## config.mk

```make
export PLATFORM = ihp-sg13g2
export DESIGN_NAME = ncpu32k_exp_seq_flat
export DESIGN_NICKNAME = d
export VERILOG_FILES = /design/src/rtl/ncpu32k_exp_seq_if.sv /design/src/rtl/ncpu32k_exp_seq.sv /design/src/flat_wrapper.sv
export SDC_FILE = /design/constraint.sdc
export NUM_CORES = 1
export LEC_CHECK = 0
export ABC_CLOCK_PERIOD_IN_PS = 6950
export BUFFER_PORTS_ARGS = -buffer_cell sg13g2_buf_4
export CORE_MARGIN = 20
export CORE_UTILIZATION = 53
export CTS_CLUSTER_DIAMETER = 150
export DETAILED_ROUTE_END_ITERATION = 12
export PLACE_DENSITY = 0.95
export SLEW_MARGIN = 10
export SYNTH_ARGS = -nofsm -noshare
export SYNTH_HDL_FRONTEND = slang
export SYNTH_SLANG_ARGS = --single-unit
```

## constraint.sdc

```tcl
create_clock -name clk -period 6.95 [get_ports clk]
set_input_delay 0.695 -clock clk [delete_from_list [all_inputs] [get_ports clk]]
set_output_delay 0.695 -clock clk [all_outputs]
set_load 0.02 [all_outputs]
```

## src/rtl/ncpu32k_exp_seq_if.sv

```systemverilog
// Bundle of request, machine-state-register and redirect signals around the
// exception sequencer. "master" is the sequencer side, "slave" the environment.
interface ncpu32k_exp_seq_if #(
  parameter int DW     = 32,
  parameter int PSR_DW = 10
);
  logic              req_ifault;
  logic              req_dtlb;
  logic              req_syscall;
  logic              req_eret;
  logic              irq;
  logic [DW-1:0]     req_pc;
  logic [DW-1:0]     req_lsa;
  logic              exp_busy;
  logic [PSR_DW-1:0] msr_psr;
  logic              msr_psr_ire;
  logic [DW-1:0]     msr_epc;
  logic              flush_req;
  logic              flush_ack;
  logic              msr_exp_ent;
  logic              msr_psr_restore;
  logic              msr_epsr_we;
  logic [PSR_DW-1:0] msr_epsr_nxt;
  logic              msr_epc_we;
  logic [DW-1:0]     msr_epc_nxt;
  logic              msr_elsa_we;
  logic [DW-1:0]     msr_elsa_nxt;
  logic              redir_valid;
  logic [DW-1:0]     redir_pc;
  logic              redir_ready;

  modport master (
    input  req_ifault, req_dtlb, req_syscall, req_eret, irq, req_pc, req_lsa,
    input  msr_psr, msr_psr_ire, msr_epc, flush_ack, redir_ready,
    output exp_busy, flush_req, msr_exp_ent, msr_psr_restore,
    output msr_epsr_we, msr_epsr_nxt, msr_epc_we, msr_epc_nxt,
    output msr_elsa_we, msr_elsa_nxt, redir_valid, redir_pc
  );

  modport slave (
    output req_ifault, req_dtlb, req_syscall, req_eret, irq, req_pc, req_lsa,
    output msr_psr, msr_psr_ire, msr_epc, flush_ack, redir_ready,
    input  exp_busy, flush_req, msr_exp_ent, msr_psr_restore,
    input  msr_epsr_we, msr_epsr_nxt, msr_epc_we, msr_epc_nxt,
    input  msr_elsa_we, msr_elsa_nxt, redir_valid, redir_pc
  );
endinterface

```

## src/rtl/ncpu32k_exp_seq.sv

```systemverilog
// Exception entry/return sequencer: IDLE -> FLUSH -> COMMIT -> REDIR.
// Optional macro NCPU_EXP_IRQ_SYNC_EN adds a 2-flop synchronizer on irq.
module ncpu32k_exp_seq #(
  parameter int          NCPU_DW      = 32,
  parameter int          NCPU_PSR_DW  = 10,
  parameter logic [31:0] VECT_IFAULT  = 32'h0000_0004,
  parameter logic [31:0] VECT_DTLB    = 32'h0000_0008,
  parameter logic [31:0] VECT_SYSCALL = 32'h0000_000C,
  parameter logic [31:0] VECT_IRQ     = 32'h0000_0010
) (
  input logic                 clk,
  input logic                 rst,
  ncpu32k_exp_seq_if.master   bus_io
);

  typedef enum logic [1:0] {S_IDLE, S_FLUSH, S_COMMIT, S_REDIR} state_t;
  typedef enum logic [2:0] {C_IFAULT, C_DTLB, C_SYSCALL, C_ERET, C_IRQ} cause_t;

  state_t                 state_q, state_d;
  cause_t                 cause_q, cause_d;
  logic [NCPU_DW-1:0]     pc_q, lsa_q, tgt_q, tgt_d;
  logic [NCPU_PSR_DW-1:0] psr_q;
  logic                   irq_w;
  logic                   req_any;
  logic                   accept;

`ifdef NCPU_EXP_IRQ_SYNC_EN
  logic irq_s1_q, irq_s2_q;

  always_ff @(posedge clk or posedge rst) begin
    if (rst) begin
      irq_s1_q <= 1'b0;
      irq_s2_q <= 1'b0;
    end else begin
      irq_s1_q <= bus_io.irq;
      irq_s2_q <= irq_s1_q;
    end
  end

  assign irq_w = irq_s2_q;
`else
  assign irq_w = bus_io.irq;
`endif

  // Fixed-priority arbitration; the redirect target is resolved at acceptance
  // so redir_pc stays stable even if msr_epc changes later.
  always_comb begin
    req_any = 1'b1;
    cause_d = C_IFAULT;
    tgt_d   = NCPU_DW'(VECT_IFAULT);
    if (bus_io.req_ifault) begin
      cause_d = C_IFAULT;
      tgt_d   = NCPU_DW'(VECT_IFAULT);
    end else if (bus_io.req_dtlb) begin
      cause_d = C_DTLB;
      tgt_d   = NCPU_DW'(VECT_DTLB);
    end else if (bus_io.req_syscall) begin
      cause_d = C_SYSCALL;
      tgt_d   = NCPU_DW'(VECT_SYSCALL);
    end else if (bus_io.req_eret) begin
      cause_d = C_ERET;
      tgt_d   = bus_io.msr_epc;
    end else if (irq_w && bus_io.msr_psr_ire) begin
      cause_d = C_IRQ;
      tgt_d   = NCPU_DW'(VECT_IRQ);
    end else begin
      req_any = 1'b0;
    end
  end

  assign accept = (state_q == S_IDLE) && req_any;

  always_ff @(posedge clk or posedge rst) begin
    if (rst) begin
      cause_q <= C_IFAULT;
      pc_q    <= '0;
      lsa_q   <= '0;
      psr_q   <= '0;
      tgt_q   <= '0;
    end else if (accept) begin
      cause_q <= cause_d;
      pc_q    <= bus_io.req_pc;
      lsa_q   <= bus_io.req_lsa;
      psr_q   <= bus_io.msr_psr;
      tgt_q   <= tgt_d;
    end
  end

  always_ff @(posedge clk or posedge rst) begin
    if (rst) state_q <= S_IDLE;
    else     state_q <= state_d;
  end

  always_comb begin
    state_d = state_q;
    case (state_q)
      S_IDLE:   if (accept) state_d = S_FLUSH;
      S_FLUSH:  if (bus_io.flush_ack) state_d = S_COMMIT;
      S_COMMIT: state_d = S_REDIR;
      S_REDIR:  if (bus_io.redir_ready) state_d = S_IDLE;
      default:  state_d = S_IDLE;
    endcase
  end

  // Commit writes are pure decodes of COMMIT, so an async reset can never leave one asserted.
  always_comb begin
    bus_io.exp_busy        = (state_q != S_IDLE);
    bus_io.flush_req       = (state_q == S_FLUSH);
    bus_io.msr_exp_ent     = 1'b0;
    bus_io.msr_psr_restore = 1'b0;
    bus_io.msr_epsr_we     = 1'b0;
    bus_io.msr_epc_we      = 1'b0;
    bus_io.msr_elsa_we     = 1'b0;
    bus_io.msr_epsr_nxt    = psr_q;
    bus_io.msr_epc_nxt     = (cause_q == C_SYSCALL) ? pc_q + NCPU_DW'(4) : pc_q;
    bus_io.msr_elsa_nxt    = lsa_q;
    bus_io.redir_valid     = (state_q == S_REDIR);
    bus_io.redir_pc        = tgt_q;
    if (state_q == S_COMMIT) begin
      if (cause_q == C_ERET) begin
        bus_io.msr_psr_restore = 1'b1;
      end else begin
        bus_io.msr_exp_ent = 1'b1;
        bus_io.msr_epsr_we = 1'b1;
        bus_io.msr_epc_we  = 1'b1;
        bus_io.msr_elsa_we = (cause_q == C_DTLB);
      end
    end
  end

endmodule

```

## src/flat_wrapper.sv

```systemverilog
// flat-port wrapper written by rule: the top's interface ports become plain ports
module ncpu32k_exp_seq_flat 
#(
  parameter int          NCPU_DW      = 32,
  parameter int          NCPU_PSR_DW  = 10,
  parameter logic [31:0] VECT_IFAULT  = 32'h0000_0004,
  parameter logic [31:0] VECT_DTLB    = 32'h0000_0008,
  parameter logic [31:0] VECT_SYSCALL = 32'h0000_000C,
  parameter logic [31:0] VECT_IRQ     = 32'h0000_0010
)
  (clk, rst, bus_io_req_ifault, bus_io_req_dtlb, bus_io_req_syscall, bus_io_req_eret, bus_io_irq, bus_io_req_pc, bus_io_req_lsa, bus_io_msr_psr, bus_io_msr_psr_ire, bus_io_msr_epc, bus_io_flush_ack, bus_io_redir_ready, bus_io_exp_busy, bus_io_flush_req, bus_io_msr_exp_ent, bus_io_msr_psr_restore, bus_io_msr_epsr_we, bus_io_msr_epsr_nxt, bus_io_msr_epc_we, bus_io_msr_epc_nxt, bus_io_msr_elsa_we, bus_io_msr_elsa_nxt, bus_io_redir_valid, bus_io_redir_pc);
  ncpu32k_exp_seq_if #(.DW((32)), .PSR_DW((10))) bus_io_i ();
  input logic clk;
  input logic rst;
  input wire logic [$bits(bus_io_i.req_ifault)-1:0] bus_io_req_ifault;
  input wire logic [$bits(bus_io_i.req_dtlb)-1:0] bus_io_req_dtlb;
  input wire logic [$bits(bus_io_i.req_syscall)-1:0] bus_io_req_syscall;
  input wire logic [$bits(bus_io_i.req_eret)-1:0] bus_io_req_eret;
  input wire logic [$bits(bus_io_i.irq)-1:0] bus_io_irq;
  input wire logic [$bits(bus_io_i.req_pc)-1:0] bus_io_req_pc;
  input wire logic [$bits(bus_io_i.req_lsa)-1:0] bus_io_req_lsa;
  input wire logic [$bits(bus_io_i.msr_psr)-1:0] bus_io_msr_psr;
  input wire logic [$bits(bus_io_i.msr_psr_ire)-1:0] bus_io_msr_psr_ire;
  input wire logic [$bits(bus_io_i.msr_epc)-1:0] bus_io_msr_epc;
  input wire logic [$bits(bus_io_i.flush_ack)-1:0] bus_io_flush_ack;
  input wire logic [$bits(bus_io_i.redir_ready)-1:0] bus_io_redir_ready;
  output wire logic [$bits(bus_io_i.exp_busy)-1:0] bus_io_exp_busy;
  output wire logic [$bits(bus_io_i.flush_req)-1:0] bus_io_flush_req;
  output wire logic [$bits(bus_io_i.msr_exp_ent)-1:0] bus_io_msr_exp_ent;
  output wire logic [$bits(bus_io_i.msr_psr_restore)-1:0] bus_io_msr_psr_restore;
  output wire logic [$bits(bus_io_i.msr_epsr_we)-1:0] bus_io_msr_epsr_we;
  output wire logic [$bits(bus_io_i.msr_epsr_nxt)-1:0] bus_io_msr_epsr_nxt;
  output wire logic [$bits(bus_io_i.msr_epc_we)-1:0] bus_io_msr_epc_we;
  output wire logic [$bits(bus_io_i.msr_epc_nxt)-1:0] bus_io_msr_epc_nxt;
  output wire logic [$bits(bus_io_i.msr_elsa_we)-1:0] bus_io_msr_elsa_we;
  output wire logic [$bits(bus_io_i.msr_elsa_nxt)-1:0] bus_io_msr_elsa_nxt;
  output wire logic [$bits(bus_io_i.redir_valid)-1:0] bus_io_redir_valid;
  output wire logic [$bits(bus_io_i.redir_pc)-1:0] bus_io_redir_pc;
  assign bus_io_i.req_ifault = bus_io_req_ifault;
  assign bus_io_i.req_dtlb = bus_io_req_dtlb;
  assign bus_io_i.req_syscall = bus_io_req_syscall;
  assign bus_io_i.req_eret = bus_io_req_eret;
  assign bus_io_i.irq = bus_io_irq;
  assign bus_io_i.req_pc = bus_io_req_pc;
  assign bus_io_i.req_lsa = bus_io_req_lsa;
  assign bus_io_i.msr_psr = bus_io_msr_psr;
  assign bus_io_i.msr_psr_ire = bus_io_msr_psr_ire;
  assign bus_io_i.msr_epc = bus_io_msr_epc;
  assign bus_io_i.flush_ack = bus_io_flush_ack;
  assign bus_io_i.redir_ready = bus_io_redir_ready;
  assign bus_io_exp_busy = bus_io_i.exp_busy;
  assign bus_io_flush_req = bus_io_i.flush_req;
  assign bus_io_msr_exp_ent = bus_io_i.msr_exp_ent;
  assign bus_io_msr_psr_restore = bus_io_i.msr_psr_restore;
  assign bus_io_msr_epsr_we = bus_io_i.msr_epsr_we;
  assign bus_io_msr_epsr_nxt = bus_io_i.msr_epsr_nxt;
  assign bus_io_msr_epc_we = bus_io_i.msr_epc_we;
  assign bus_io_msr_epc_nxt = bus_io_i.msr_epc_nxt;
  assign bus_io_msr_elsa_we = bus_io_i.msr_elsa_we;
  assign bus_io_msr_elsa_nxt = bus_io_i.msr_elsa_nxt;
  assign bus_io_redir_valid = bus_io_i.redir_valid;
  assign bus_io_redir_pc = bus_io_i.redir_pc;
  ncpu32k_exp_seq #(.NCPU_DW(NCPU_DW), .NCPU_PSR_DW(NCPU_PSR_DW), .VECT_IFAULT(VECT_IFAULT), .VECT_DTLB(VECT_DTLB), .VECT_SYSCALL(VECT_SYSCALL), .VECT_IRQ(VECT_IRQ)) u_core (.clk(clk), .rst(rst), .bus_io(bus_io_i));
endmodule
```

## Yosys cells after proc, flatten, opt, wreduce, memory -nomap -nowiden

Cells that the tools add are included.

- Logic and storage cells: 47
- Register bits after elaboration: 111

- Mux-type cells: 26
- Equal/unequal tests: 9
- Add/sub/neg operators: 1
- Reductions and logical operators: 5

Operators by type and width:

| operator | count |
|---|---|
| $mux 32 | 5 |
| $add 32x3->32 const B | 1 |
| $mux 3 | 5 |
| $mux 1 | 11 |
| $pmux 2 s4 | 1 |
| $eq 3x2->1 const B | 2 |
| $mux 2 | 3 |
| $mux 5 | 1 |
| $eq 2x2->1 const B | 2 |
| $ne 2x2->1 const B | 2 |
| $eq 3x1->1 const B | 1 |
| $reduce_and 3->1 | 1 |
| $eq 2x1->1 const B | 1 |
| $logic_and 1x1->1 | 2 |
| $logic_not 2->1 | 1 |
| $ne 2x1->1 const B | 1 |
| $reduce_bool 2->1 | 1 |

## Longest topological paths before layout

Gate-level depths: netlist of run 1.

- Word-level depth: 9
- Gate-level depth with buffers: 9

## Least setup slack after synthesis of run 1

No wires, ideal clock.

- Path kind: register to output
- From: register u_core.pc_q[13]
- To: output port bus_io_msr_epc_nxt[31]
- Arrival: 1.191 ns
- Stages on the path, launching flop included: 7
- Slack: 5.064 ns
- Data required time: 6.255 ns
- Buffers on the path: 1
- Cells stage by stage: dfrbpq_1 > buf_8 > nand4_1 > or3_1 > nor4_2 > nand4_1 > xnor2_1

- Longest elaborated chain between the ends: 2

RTL lines:

| what | RTL line | text |
|---|---|---|
| start, declared | ncpu32k_exp_seq.sv:21 | `logic [NCPU_DW-1:0] pc_q, lsa_q, tgt_q, tgt_d;` |
| start signal, assigned | ncpu32k_exp_seq.sv:82 | `pc_q <= bus_io.req_pc;` |
| $add 32x3->32 | ncpu32k_exp_seq.sv:115 | `bus_io.msr_epc_nxt = (cause_q == C_SYSCALL) ? pc_q + NCPU_DW'(4) : pc_q;` |
| $mux 32 | ncpu32k_exp_seq.sv:115 |  |
| end, declared | flat_wrapper.sv:34 | `output wire logic [$bits(bus_io_i.msr_epc_nxt)-1:0] bus_io_msr_epc_nxt;` |

No other way between the ends.

## Final worst setup path of run 1

- From: register u_core.pc_q[10]
- To: output port bus_io_msr_epc_nxt[30]

The elaborated chain is that of the path after synthesis.

==> results of run 1 <==
-- per-layer routing --
metal   vias to the layer above  global-route usage  share of wire
Metal2                     1768              0.2619           0.55
Metal3                       60              0.1528           0.43
Metal1                     2043                   -              -
Metal5                        -                   0              0
Metal4                        0                   0          0.014
-- how the worst min path moves through the flow --
stage | from | end | slack, ns | cells after the start
final | u_core.bus_io.redir_pc[1]$_DFFE_PP0P_ | u_core.bus_io.redir_pc[1]$_DFFE_PP0P_ | 0.29 | 2
after global routing | u_core.bus_io.redir_pc[31]$_DFFE_PP0P_ | u_core.bus_io.redir_pc[31]$_DFFE_PP0P_ | 0.30 | 2
after CTS | u_core.bus_io.redir_pc[31]$_DFFE_PP0P_ | u_core.bus_io.redir_pc[31]$_DFFE_PP0P_ | 0.29 | 2
after detailed placement | u_core.bus_io.redir_pc[31]$_DFFE_PP0P_ | u_core.bus_io.redir_pc[31]$_DFFE_PP0P_ | 0.28 | 2
after global placement | u_core.bus_io.redir_pc[12]$_DFFE_PP0P_ | u_core.bus_io.redir_pc[12]$_DFFE_PP0P_ | 0.27 | 2
after floorplan | u_core.pc_q[0]$_DFFE_PP0P_ | u_core.pc_q[0]$_DFFE_PP0P_ | 0.30 | 1
-- final cells by class --
type	count	share of cell area
clock buffers	17	0.03065
clock inverters	1	0.0004257
inverters	5	0.002129
multi-input cells	275	0.2577
flip-flops and latches	111	0.4253
repair buffers	271	0.2838
-- per-stage QoR --
stage / worst slack [ns] / cells
floorplan: 4.142 / 423
finish: 4.305 / 680
global route: 4.177 / 680
detailed placement: 4.488 / 662
global placement: 4.552 / 662
CTS: 4.307 / 680
-- synth_stat cells --
| library cell | number |
|---|---|
| a21oi_1 | 5 |
| and2_1 | 3 |
| or3_1 | 1 |
| xnor2_1 | 25 |
| a22oi_1 | 3 |
| buf_1 | 9 |
| dfrbpq_1 | 111 |
| nor2_1 | 8 |
| xor2_1 | 5 |
| nor4_2 | 2 |
| o21ai_1 | 30 |
| buf_8 | 1 |
| nand4_1 | 9 |
| nor3_1 | 7 |
| buf_4 | 8 |
| or2_1 | 3 |
| nor2b_2 | 1 |
| nand3b_1 | 1 |
| buf_2 | 14 |
| nand2_1 | 72 |
| and4_1 | 2 |
| mux2_1 | 76 |
| mux2_2 | 1 |
| nand2b_1 | 3 |
| and3_1 | 2 |
| a21o_1 | 1 |
| nand3_1 | 10 |
| nor2b_1 | 4 |
| inv_1 | 5 |
| nor4_1 | 1 |
-- flip-flops by register name, indices dropped and copies added (netlist names) --
signal	count
u_core.bus_io.msr_elsa_nxt	32
u_core.bus_io.redir_pc	32
u_core.pc_q	32
u_core.bus_io.msr_epsr_nxt	10
u_core.cause_q	3
u_core.state_q	2
-- power breakdown --
group          internal (mW)  switching (mW)  total [mW]
Combinational          0.512           0.410       0.922
Sequential              1.22           0.142        1.37
Clock                  0.174           0.143       0.317
-- placed cells by master (no fill, tap or decap), types with 4 or more instances in the layout --
master / instances
nand3_1: 10
nand2_1: 72
a21oi_1: 5
nand4_1: 9
buf_4: 230
nor3_1: 7
nor2_1: 8
mux2_1: 76
dfrbpq_1: 111
o21ai_1: 30
inv_1: 6
buf_8: 16
xor2_1: 5
xnor2_1: 25
nor2b_1: 4
buf_1: 42
-- cell families after synthesis --
family | Yosys count | share of synthesized area
AND/OR/NAND/NOR | 129 | 0.1207
flip-flops | 111 | 0.5981
multiplexers | 77 | 0.1539
AO/OA/AOI/OAI | 39 | 0.03990
buffers and inverters | 37 | 0.03951
XOR/XNOR | 30 | 0.04790
-- critical path: stages, from the launching register on --
cell      delay [ns]
dfrbpq_1        0.23
and2_1          0.12
nand4_1         0.30
nor4_2          0.44
nand4_1         0.24
xnor2_1         0.14
buf_4           0.14
==> flow_summary.toml, run 1 <==
[die]
ios = 230
initial_core_util = 0.5583
die_w_um = 171.0
rows = 33
n_tap_cell = 0
dieArea_um2 = 29230
core_region_area_um2 = 16290
die_h_um = 171.0

[cells_and_area]
syn_to_final_growth_pct = 40.63
register_area_um2 = 5438
diodes = 0
final_nets = 797
multi_input_area_um2 = 3295
drive_gt1_frac = 0.3676
post-route-util = 0.7851
fillers = 566
stdcell_area_um2 = 12790

[routing]
via_count = 3871
firstDrtPassIters = 4
drt-metal2-wl_mm = 11.94
vias_per_cell = 5.693
route.metal3.wl_mm = 9.400
postRouteAntennaNets = 0
metal4_length_um = 310
drc_errors = 0
wire_per_inst_um = 31.84
drt-initial-drc-count = 219
wl_mm = 21.65

[global_routing]
grt_pass1_wl_mm = 32.28
grt_overflow_total = 0
grt_max_degree = 17
grt_pass1_vias = 4259
grt_use_total = 0.1005
antenna_found_initial = 0

[sta]
fin_skew_ns = 0.003564
rsz0062_at_grt = "no"
tns_ns = 0
tightest_slew_ns = 0.4169
period_minus_slack_ns = 2.645
drv_fanout = 1
relSlewSlack = 0.8337
setup_viol = 0
fmax_ghz = 0.3781
slew_violations = 0
period_share = 0.3805
hold_viol = 0
whs_ns = 0.2896

[logic_synthesis]
synth_area_um2 = 9092
ys_seq_area_frac = 0.5981
yosys.area.top_type = "dfrbpq_1"
synth_cells = 423
yosys_warnings = 1
ys_seq_elements = 111
syn_area_per_cell_um2 = 21.49
ys_types = 30
netlist_top_cells_area = "dfrbpq_1 (60%), mux2_1 (15%), nand2_1 (5.7%), xnor2_1 (4.0%), o21ai_1 (3.0%)"
yosys.area.top_type_share = 0.5981
synth_nets = 539

[pwr]
power_mw = 2.604
powerDensity_nw_per_um2 = 203.6
p_leak_nw = 354.4
ir_drop_mv = 2.552

[cts]
cts_sinks = 111
ctsResizeCount = 0
clk_latency_ns = 0.33
clk_pin_slew_worst_paths_ns = 0.04
numCtsBuffers = 17
cts_tree = "built"
cts_root_buffer = "buf_4"
clock_path_buffers = 2
htree_levels = 4
cts_setup_buffers = 0
cts_hold_buf = 0

[worst_setup_path]
crit_required_ns = 6.25
startpoint = "u_core.pc_q[10]$_DFFE_PP0P_"
r2r_slack_ns = 5.03
arrival_ns = 1.95
path_max_fanout = 7
r2r_end = "u_core.bus_io.msr_elsa_nxt[24]$_DFFE_PP0P_"
crit_type = "reg2out"
start_kind = "register"
reg2reg_depth = 8
r2r-start = "u_core.state_q[1]$_DFFE_PP0P_"
endpoint = "bus_io_msr_epc_nxt[30]"
cp-end-kind = "output pin"

[place]
dpl.hpwl_mm = 18.43
io_buffers = 229
postPlaceCellArea_um2 = 12390
gp_congestion = 0.6222

[flow_run]
max_cap_viol_count = 0

[min_path]
hold_class = "reg2reg"

[status]
status = "finished, violations left"
violations = "fanout limit"
(Power assumes the default switching activity.)
==> inputs of run 2 (changes only) <==
--- a/config.mk
+++ b/config.mk
@@ -5,13 +5,14 @@
 export SDC_FILE = /design/constraint.sdc
 export NUM_CORES = 1
 export LEC_CHECK = 0
-export ABC_CLOCK_PERIOD_IN_PS = 6950
+export ABC_AREA = 1
+export ABC_CLOCK_PERIOD_IN_PS = 2200
 export BUFFER_PORTS_ARGS = -buffer_cell sg13g2_buf_4
 export CORE_MARGIN = 20
-export CORE_UTILIZATION = 53
+export CORE_UTILIZATION = 44
 export CTS_CLUSTER_DIAMETER = 150
 export DETAILED_ROUTE_END_ITERATION = 12
-export PLACE_DENSITY = 0.95
+export PLACE_DENSITY = 0.89
 export SLEW_MARGIN = 10
 export SYNTH_ARGS = -nofsm -noshare
 export SYNTH_HDL_FRONTEND = slang
==> constraint.sdc (replaced) <==
create_clock -name clk -period 2.2 [get_ports clk]
set_input_delay 0.22 -clock clk [delete_from_list [all_inputs] [get_ports clk]]
set_output_delay 0.22 -clock clk [all_outputs]
set_load 0.02 [all_outputs]
==> flow_summary.toml, run 2 <==
[logic_synthesis]
ys_types = 23
yosys.area.top_type = "dfrbpq_1"
synth_commonest_cells = "dfrbpq_1 (111), inv_1 (67), mux2_1 (58)"
synth_flop_cell = "dfrbpq_1"
yosys_warnings = 1
ys_seq_elements = 111
ys_seq_area_frac = 0.6073
synth_cells = 468
yosys.area.top_type_share = 0.6073
synth_nets = 584
syn_area_per_cell_um2 = 19.13
synth_area_um2 = 8954
synthMostInstantiatedCell = "dfrbpq_1"
netlist_top_cells_area = "dfrbpq_1 (61%), mux2_1 (12%), inv_1 (4.1%), o21ai_1 (3.7%), nand3_1 (3.6%)"

[place]
io_buffers = 229
dpl.hpwl_mm = 18.46
placedCellCount = 724
gp_congestion = 0.6094
place_ws_ns = 0.02353

[cts]
clock_path_buffers = 2
cts_tree = "built"
cts_sinks = 111
numCtsBuffers = 17
clk_pin_slew_worst_paths_ns = 0.03
cts_root_buffer = "buf_8"
htree_levels = 4
cts_hold_buf = 0
clk_latency_ns = 0.29

[flow_run]
max_cap_viol_count = 0

[routing]
postRouteAntennaNets = 0
metal4_length_um = 280
route.metal3.wl_mm = 9.103
vias_per_cell = 5.407
drc_errors = 0
wire_per_inst_um = 28.87
wl_mm = 21.83
dr.max_layer_used = "Metal4"
firstDrtPassIters = 4
drt-initial-drc-count = 155
via_count = 4088
drt-metal2-wl_mm = 12.44

[sta]
period_minus_slack_ns = 2.156
slew_violations = 0
drv_fanout = 1
tns_ns = 0
fmax_ghz = 0.4638
setup_ws_ns = 0.04389
period_share = 0.9800
hold_viol = 0
rsz0062_at_grt = "yes"
relSlewSlack = 0.8836
fin_skew_ns = 0.002720
tightest_slew_ns = 0.2919
setup_viol = 0

[cells_and_area]
fillers = 879
diodes = 0
drive_gt1_frac = 0.3611
final_common_cell = "buf_4"
register_area_um2 = 5447
multi_input_area_um2 = 2999
finalNonFillerCells = 756
post-route-util = 0.6759
final_nets = 873
syn_to_final_growth_pct = 49.99
layout_common_cells = "buf_4 (226), dfrbpq_1 (106), inv_1 (66)"

[worst_setup_path]
r2r_end = "u_core.bus_io.redir_pc[25]$_DFFE_PP0P_"
crit_required_ns = 1.98
crit_type = "reg2out"
endpoint = "bus_io_msr_epc_nxt[27]"
start_kind = "register"
startpoint = "u_core.cause_q[1]$_DFFE_PP0P_"
path_max_fanout = 5
arrival_ns = 1.94
r2r-start = "u_core.state_q[1]$_DFFE_PP0P_"
reg2reg_depth = 7
cp-end-kind = "output pin"
r2r_slack_ns = 0.63

[die]
core_region_area_um2 = 19870
n_tap_cell = 0
die_w_um = 182.7
ios = 230
rows = 37
die_h_um = 182.7
dieArea_um2 = 33360
initial_core_util = 0.4506

[status]
status = "finished, violations left"
violations = "fanout limit"

[pwr]
power_mw = 8.979
powerDensity_nw_per_um2 = 668.6
ir_drop_mv = 5.622
p_leak_nw = 536.9

[min_path]
hold_class = "in2reg"

[global_routing]
grt_use_total = 0.08625
grt_overflow_total = 0
grt_pass1_wl_mm = 32.12
grt_pass1_vias = 4320
antenna_found_initial = 0
grt_max_degree = 17
[run 2: changes by cell type after synthesis, sizes merged, moves of 14 or more]
| cell | previous run | this run |
|---|---|---|
| xnor2 | 25 | 11 |
| nand3 | 10 | 36 |
| inv | 5 | 68 |
| a21oi | 5 | 27 |
| mux2 | 77 | 58 |
| nand2 | 72 | 20 |
| nor2 | 8 | 40 |
[run 2: cells by family after synthesis]
kind of cell / Yosys count / synth area share
xor gates and xnor gates: 16 / 0.02594
and+or+nand+nor: 124 / 0.1189
DFF: 111 / 0.6073
muxes: 58 / 0.1175
AOI/OAI and AO/OA: 66 / 0.06727
buffers and inverters: 93 / 0.06302
[run 2: cell type report]
type	instances	area share
inverter	68	0.02824
multi-input combinational	264	0.2233
sequential	111	0.4056
clock buffer	17	0.05580
timing repair buffer	295	0.2867
clock inverter	1	0.0004053
[run 2: stage by stage]
step / hold WS [ns] / area, um2
final: 0.09787 / 13430
after global routing: 0.07731 / 13430
after CTS: 0.08299 / 13270
after detailed placement: 0.2922 / 12470
after global placement: 0.2842 / 12470
after floorplan: 0.2798 / 8956
[run 2: where the power goes]
part,switching (mW),total (mW),internal [mW]
Clock,0.539,1.63,1.09
Sequential,0.343,4.21,3.87
Combinational,1.51,3.14,1.63
Total,2.39,8.98,6.59
[run 2: metal layers]
metal	GRT usage	up-vias
Metal5	0	-
Metal4	0.0008094	0
Metal3	0.1318	50
Metal2	0.2231	1841
Metal1	-	2197
[run 2: critical path, stage by stage (launching register included)]
cell,delay (ns)
dfrbpq_2,0.19
inv_4,0.03
nor3_2,0.12
nand3_1,0.16
nor3_2,0.11
nand4_1,0.17
nor3_2,0.14
nand4_1,0.14
buf_4,0.13
nor2_2,0.12
nand2b_1,0.12
nor2b_2,0.12
buf_8,0.08
[run 2: worst min path at each step]
stage,cells after the start,startpoint,endpoint,slack (ns)
after floorplan,2,u_core.pc_q[31]$_DFFE_PP0P_,u_core.pc_q[31]$_DFFE_PP0P_,0.28
after global placement,2,u_core.bus_io.redir_pc[4]$_DFFE_PP0P_,u_core.bus_io.redir_pc[4]$_DFFE_PP0P_,0.28
after detailed placement,2,u_core.bus_io.redir_pc[5]$_DFFE_PP0P_,u_core.bus_io.redir_pc[5]$_DFFE_PP0P_,0.29
after CTS,3,bus_io_msr_epc[28],u_core.bus_io.redir_pc[28]$_DFFE_PP0P_,0.08
after global routing,3,bus_io_msr_epc[6],u_core.bus_io.redir_pc[6]$_DFFE_PP0P_,0.08
final,3,bus_io_msr_epc[6],u_core.bus_io.redir_pc[6]$_DFFE_PP0P_,0.1
[run 2: timing repair]
action	in CTS	in global routing
gates resized for setup	0	21
pin swaps	7	9
setup endpoints to repair	11	11
setup buffers	5	9
